$ cat src/rtl/rv_pipe_pkg.sv
// Shared pipeline types and default widths used by the data-memory arbiter.
package rv_pipe_pkg;

    localparam int unsigned DefAddrW       = 32;
    localparam int unsigned DefDataW       = 32;
    localparam int unsigned DefStarveLimit = 4;

    typedef enum logic [1:0] {
        RUN,
        HALT,
        RESUME
    } arb_state_t;

endpackage

$ cat src/rtl/starve_counter.sv
// Saturating wait counter: counts refused debug cycles up to LIMIT and flags when LIMIT is reached.
module starve_counter
    import rv_pipe_pkg::*;
#(
    parameter int unsigned LIMIT = DefStarveLimit
) (
    input  logic clk,
    input  logic rst,
    input  logic clr,
    input  logic inc,
    output logic at_limit
);

    localparam int unsigned      CntW     = $clog2(LIMIT + 1);
    localparam logic [CntW-1:0]  LimitVal = CntW'(LIMIT);

    logic [CntW-1:0] cnt_q, cnt_d;

    always_comb begin
        cnt_d = cnt_q;
        if (clr) begin
            cnt_d = '0;
        end else if (inc && (cnt_q != LimitVal)) begin
            cnt_d = cnt_q + CntW'(1);
        end
    end

    always_ff @(posedge clk or negedge rst) begin
        if (!rst) begin
            cnt_q <= '0;
        end else begin
            cnt_q <= cnt_d;
        end
    end

    assign at_limit = (cnt_q == LimitVal);

endmodule

$ cat src/rtl/dmem_arbiter.sv
// Shares the data-memory port between the MEM stage (priority) and a debug/loader requester,
// with starvation-bounded debug grants and a halt mode that hands memory to debug every cycle.
module dmem_arbiter
    import rv_pipe_pkg::*;
#(
    parameter int unsigned ADDR_W       = DefAddrW,
    parameter int unsigned DATA_W       = DefDataW,
    parameter int unsigned STARVE_LIMIT = DefStarveLimit
) (
    input  logic              clk,
    input  logic              rst,
    input  logic              core_req,
    input  logic              core_we,
    input  logic [ADDR_W-1:0] core_addr,
    input  logic [DATA_W-1:0] core_wdata,
    output logic [DATA_W-1:0] core_rdata,
    output logic              core_stall,
    input  logic              dbg_valid,
    output logic              dbg_ready,
    input  logic              dbg_we,
    input  logic [ADDR_W-1:0] dbg_addr,
    input  logic [DATA_W-1:0] dbg_wdata,
    output logic              dbg_rvalid,
    output logic [DATA_W-1:0] dbg_rdata,
    input  logic              halt_req,
    output logic              halted,
    output logic              mem_we,
    output logic [ADDR_W-1:0] mem_addr,
    output logic [DATA_W-1:0] mem_wdata,
    input  logic [DATA_W-1:0] mem_rdata
);

    arb_state_t        state_q, state_d;
    logic              at_limit;
    logic              dbg_rvalid_q;
    logic [DATA_W-1:0] dbg_rdata_q;

    starve_counter #(
        .LIMIT (STARVE_LIMIT)
    ) u_starve_counter (
        .clk      (clk),
        .rst      (rst),
        .clr      (!dbg_valid || dbg_ready),
        .inc      (dbg_valid && !dbg_ready),
        .at_limit (at_limit)
    );

    always_comb begin
        state_d = state_q;
        unique case (state_q)
            RUN:     if (halt_req) state_d = HALT;
            HALT:    if (!halt_req) state_d = RESUME;
            RESUME:  state_d = halt_req ? HALT : RUN;
            default: state_d = RUN;
        endcase
    end

    // RESUME arbitrates exactly like RUN; only HALT gives debug unconditional ownership.
    always_comb begin
        dbg_ready  = dbg_valid && ((state_q == HALT) || !core_req || at_limit);
        core_stall = (state_q == HALT) || (core_req && dbg_ready);
        if (dbg_ready) begin
            mem_we    = dbg_we;
            mem_addr  = dbg_addr;
            mem_wdata = dbg_wdata;
        end else begin
            mem_we    = core_req && core_we && !core_stall;
            mem_addr  = core_addr;
            mem_wdata = core_wdata;
        end
    end

    always_ff @(posedge clk or negedge rst) begin
        if (!rst) begin
            state_q      <= RUN;
            dbg_rvalid_q <= 1'b0;
            dbg_rdata_q  <= '0;
        end else begin
            state_q      <= state_d;
            dbg_rvalid_q <= dbg_ready;
            if (dbg_ready) begin
                dbg_rdata_q <= dbg_we ? '0 : mem_rdata;
            end
        end
    end

    assign core_rdata = mem_rdata;
    assign dbg_rvalid = dbg_rvalid_q;
    assign dbg_rdata  = dbg_rdata_q;
    assign halted     = (state_q == HALT);

endmodule

$ cat config.mk
export PLATFORM = ihp-sg13g2
export DESIGN_NAME = dmem_arbiter
export DESIGN_NICKNAME = d
export VERILOG_FILES = /design/src/rtl/rv_pipe_pkg.sv /design/src/rtl/starve_counter.sv /design/src/rtl/dmem_arbiter.sv
export SDC_FILE = /design/constraint.sdc
export NUM_CORES = 1
export LEC_CHECK = 0
export ABC_AREA = 0
export BUFFER_PORTS_ARGS = -buffer_cell sg13g2_buf_1
export CAP_MARGIN = 20
export CORE_MARGIN = 24
export CORE_UTILIZATION = 35
export DETAILED_ROUTE_END_ITERATION = 16
export PLACE_DENSITY = 0.78
export SLEW_MARGIN = 20
export SYNTH_ARGS = -nofsm -noshare
export SYNTH_HDL_FRONTEND = slang
export SYNTH_SLANG_ARGS = --single-unit
$ cat constraint.sdc
create_clock -name clk -period 0.9 [get_ports clk]
set_input_delay 0 -clock clk [delete_from_list [all_inputs] [get_ports clk]]
set_output_delay 0 -clock clk [all_outputs]
set_load 0.01 [all_outputs]
After elaboration in Yosys (flattened, before gate mapping)
Index checks and enable logic that the tools add are counted.
{"block": "totals", "output_inout_bits": 133, "elab_cells": 38, "register_bits": 38}
{"block": "classes", "n_mux": 10, "addsub": 1, "n_reduce_logical": 17, "eq_ne": 6}
{"cell": "two-way mux 32 bit", "n": 3}
{"cell": "logical AND 1 bit", "n": 6}
{"cell": "two-way mux 3 bit", "n": 2}
{"cell": "case mux 2 bit (3 select lines)", "n": 1}
{"cell": "logical NOT 1 bit", "n": 4}
{"cell": "logical OR 1 bit", "n": 4}
{"cell": "two-way mux 2 bit", "n": 2}
{"cell": "!= test 2 bit (second input constant)", "n": 2}
{"cell": "adder 3 x 1 -> 3 bit (second input constant)", "n": 1}
{"cell": "equality test 3 bit (second input constant)", "n": 1}
{"cell": "!= test 3 bit (second input constant)", "n": 1}
{"cell": "equality test 2 x 1 -> 1 bit (second input constant)", "n": 1}
{"cell": "equality test 2 bit (second input constant)", "n": 1}
{"cell": "logical NOT 2 bit", "n": 1}
{"cell": "two-way mux 1 bit", "n": 2}
{"cell": "AND reduction 2 bit", "n": 1}
{"cell": "nonzero test 2 bit", "n": 1}

Longest topological paths before layout
{"block": "logic_depth", "depth_word": 9, "depth_mapped": 7, "mapped_depth_nobuf": 5}

Modules after synthesis
From an unflattened synthesis, not the netlist that was laid out.
{"block": "hier_totals", "hier_cells": 239, "area_unflattened_um2": 4721.1}
{"mod": "dmem_arbiter", "area_each_um2": 4467.1, "instances": 1, "cells_per_inst": 225, "seq_area_each_um2": 1714.6}
{"mod": "starve_counter", "area_each_um2": 254.0, "instances": 1, "cells_per_inst": 14, "seq_area_each_um2": 147.0}

Worst setup path after synthesis
No wires, ideal clock.
{"block": "synth_timing", "kind": "reg2reg", "start": "reg u_starve_counter.cnt_q[0]", "end": "reg dbg_rdata_q[0], in the netlist dbg_rdata[0]", "path_stages_with_launch": 7, "synth_period_minus_slack_ns": 0.988, "setup_slack_ns": -0.088, "arrival_time_ns": 0.865, "setup_ns": 0.123, "cell_sequence": "dfrbpq_1 inv_8 a221oi_1 nor2b_2 buf_8 buf_16 mux2_2"}
{"block": "synth_via", "elab_chain_len": 3}
{"element": "from (decl)", "line": "starve_counter.sv:17", "text": "logic [CntW-1:0] cnt_q, cnt_d;"}
{"element": "from (signal assigned)", "line": "starve_counter.sv:32", "text": "cnt_q <= cnt_d;"}
{"element": "equality test 3 bit", "line": "starve_counter.sv:36", "text": "assign at_limit = (cnt_q == LimitVal);"}
{"element": "logical OR 1 bit", "line": "dmem_arbiter.sv:60", "text": "dbg_ready = dbg_valid && ((state_q == HALT) || !core_req || at_limit);"}
{"element": "logical AND 1 bit", "line": "dmem_arbiter.sv:60"}
{"element": "to (signal assigned)", "line": "dmem_arbiter.sv:82", "text": "dbg_rdata_q <= dbg_we ? '0 : mem_rdata;"}
{"element": "to (decl)", "line": "dmem_arbiter.sv:36", "text": "logic [DATA_W-1:0] dbg_rdata_q;"}
No other way between the ends.
A chain may end at the register's enable or synchronous reset.

Worst setup path after layout
{"block": "layout_timing", "start": "reg u_starve_counter.cnt_q[2]", "end": "out mem_wdata[9]"}
{"block": "layout_via", "elab_chain_len": 4}
{"element": "equality test 3 bit", "line": "starve_counter.sv:36"}
{"element": "logical OR 1 bit", "line": "dmem_arbiter.sv:60"}
{"element": "logical AND 1 bit", "line": "dmem_arbiter.sv:60"}
{"element": "two-way mux 32 bit", "line": "dmem_arbiter.sv:62", "text": "if (dbg_ready) begin"}
{"element": "to (decl)", "line": "dmem_arbiter.sv:29", "text": "output logic [DATA_W-1:0] mem_wdata,"}
No other way between the ends.

==> flow_summary.ini <==
[routing]
dr.pass1.iters = 4
drt-vias-per-instance = 4.827
wl_um = 18380
drt_iter0_drc = 112
drc = 0
wl_per_cell_um = 32.53
vias = 2727
antenna_left = 0

[sta]
layout_setup_ws_ns = -0.3737
fin_worst_skew_ns = 0.003665
slew_violations = 0
period_share_pct = 141.5
drv_fanout = 0
fin_crit_ns = 1.274
relSlewSlack_pct = 90.67
rsz0062_at_grt = yes
worst_pin_slew_ns = 0.2341
setup_viol_count_final = 100
hold_viol = 0
clock.fmax_ghz = 0.7851

[setup_path]
critPathLaunchType = register
path_max_fanout = 8
critical_path_class = register to output port
r2r_slack_ns = -0.35
r2r_cells = 10
slowest_delay_ns = 0.18
path_cells = nor2b_2, a221oi_1, nor2b_2, buf_8, buf_16, buf_16, mux2_1, buf_2
critPathCaptureType = output port
arrival_ns = 1.27
cp_slowest_cell = dfrbpq_1
critPathRequiredTime_ns = 0.90

[finish]
drive_gt1_share_pct = 19.82
fillerInstances = 676
syn_to_final_growth_pct = 66.22
layout.nets = 732
antennaDiodeCount = 0

[synth]
synth_ff_type = dfrbpq_1
ys_top_cells_by_count = mux2_1 (89), dfrbpq_1 (38), buf_1 (36)
yosysMostFrequentCell = mux2_1
ys_warn_count = 1
synth_area_per_cell_sq_um = 19.89
synthCells = 239
ys_seq_elements = 38
synth_nets = 406
yosysTopAreaCell = dfrbpq_1
synth_seq_area_share_pct = 39.16
ys_top_cells_by_area = dfrbpq_1 (39%), mux2_1 (34%), nor2b_1 (6.3%)
synth_area_sq_um = 4754
synth_cell_types = 20
synth_top_area_share_pct = 39.16

[cts]
cts.sinks = 38
root_buffer = buf_4
clk_path_buf_depth = 2
cts_buffers = 9
tritoncts = done
clkLatencyLatePin_ns = 0.23
htree_levels = 3
clkTransAtPathRegs_ns = 0.04

[placed_design]
port_buffers = 299
place_hpwl_um = 16130
gp_congestion = 0.6369
place_ws_ns = -0.3118

[outcome]
status = finished with violations
violations = negative setup slack

[global_routing]
gr-usage-metal4_pct = 0
busiest_layer = Metal2
first_global_vias = 2974
metal2_usage_pct = 18.79
grt-ovfl-total = 0
grt_pass1_wl_um = 24370
grt_use_total_pct = 8.572
metal3_usage_pct = 15.76
grt_start_max_net_pins = 9
antenna_found_initial = 0

[die]
start_util_pct = 36.09
die_y_um = 164.5
tapCellCount = 0
coreArea_sq_um = 13170
die_w_um = 164.5
num_rows = 30
boundaryPins = 300
die_area_sq_um = 27070

[power_and_ir_drop]
power_mw = 4.834
powerDensity_nw_per_um2 = 611.7
ir_drop_mv = 10.67
total_leakage_power_nw = 405.3

[job]
maxCapViolations = 0

[hold_path]
hold_class = input port to register
worstHoldPathCells = 3
## logic make-up (layout without fill, tap and decap cells)
group | count (synthesis) | in the layout | share of synthesized area, %
AND/OR/NAND/NOR | 46 | 46 | 8.740
multiplexers | 96 | 96 | 36.91
buffers and inverters | 52 | 378 | 13.63
flip-flops | 38 | 38 | 39.16
XOR/XNOR | 1 | 1 | 0.3053
AO/OA/AOI/OAI | 6 | 6 | 1.260
## cell usage in the layout, fill, tap and decap left out, drive strengths merged, types with 2 or more instances in the layout
| cell | instances |
|---|---|
| nor2 | 2 |
| buf | 370 |
| nand3 | 2 |
| a21oi | 2 |
| inv | 7 |
| nand2 | 4 |
| nor2b | 35 |
| o21ai | 3 |
| mux2 | 96 |
| dfrbpq | 38 |
## timing repair
action | 4_1_cts | 5_1_grt
hold buffers | 1 | 0
pin swaps | 2 | 1
setup buffers | 15 | 8
endpoints found under the hold margin | 2 | 0
gates resized for setup | 96 | 24
endpoints found under the setup margin | 99 | 100
## final timing paths
check	end	from
min in group asynchronous	dbg_rdata[3]	rst
max in group asynchronous	dbg_rdata[16]	rst
max	mem_wdata[9]	u_starve_counter.cnt_q[2]
min reg2reg	dbg_rdata[14]	dbg_rdata[14]
min	dbg_rdata[14]	mem_rdata[14]
max reg2reg	dbg_rdata[18]	u_starve_counter.cnt_q[2]
## layer usage
layer	wire length [um]	share of wire (%)	up-vias
Metal1	-	-	1472
Metal2	8621	47	1223
Metal3	9621	52	32
Metal4	135	0.73	0
Metal5	0	0	-
## layout make-up
type / count / area, sq um / share of cell area (%)
Clock inverter: 2 / 10.89 / 0.1378
Clock buffer: 9 / 130.6 / 1.653
Inverter: 5 / 39.92 / 0.5052
Multi-Input combinational cell: 149 / 2244 / 28.40
Timing Repair Buffer: 362 / 3612 / 45.72
Sequential cell: 38 / 1863 / 23.58
## where the power goes
group / switching, mW / total [mW] / internal (mW)
clock: 0.374 / 0.747 / 0.373
sequential: 0.0576 / 2.57 / 2.51
combinational: 0.608 / 1.52 / 0.909
total: 1.04 / 4.83 / 3.79
## worst max-delay path: cells and delay by family, from the launching register on
| kind | cells | cell delay, ns |
|---|---|---|
| buffers and inverters | 4 | 0.36 |
| flip-flops | 1 | 0.18 |
| AND/OR/NAND/NOR | 2 | 0.18 |
| multiplexers | 1 | 0.15 |
| AO/OA/AOI/OAI | 1 | 0.18 |
## metrics by stage
stage | instance area (sq um) | hold WS [ns] | util, % | instances | TNS [ns]
after floorplan | 4756 | 0.05585 | - | 239 | -2.972
after CTS | 7735 | 0.02293 | 58.72 | 561 | -30.64
final | 7902 | 0.03853 | 59.99 | 565 | -29.02
after detailed placement | 6813 | 0.1459 | 51.72 | 534 | -13.36
after global placement | 6799 | 0.1419 | 51.61 | 532 | -10.58
after global routing | 7902 | 0.01440 | 59.99 | 565 | -37.91
## sequential cells by signal, summed over array words and instances (netlist names)
register,cells
dbg_rdata,32
dbg_rvalid,1
state_q,2
u_starve_counter.cnt_q,3
Note: power is estimated with default switching activity, not from simulation.
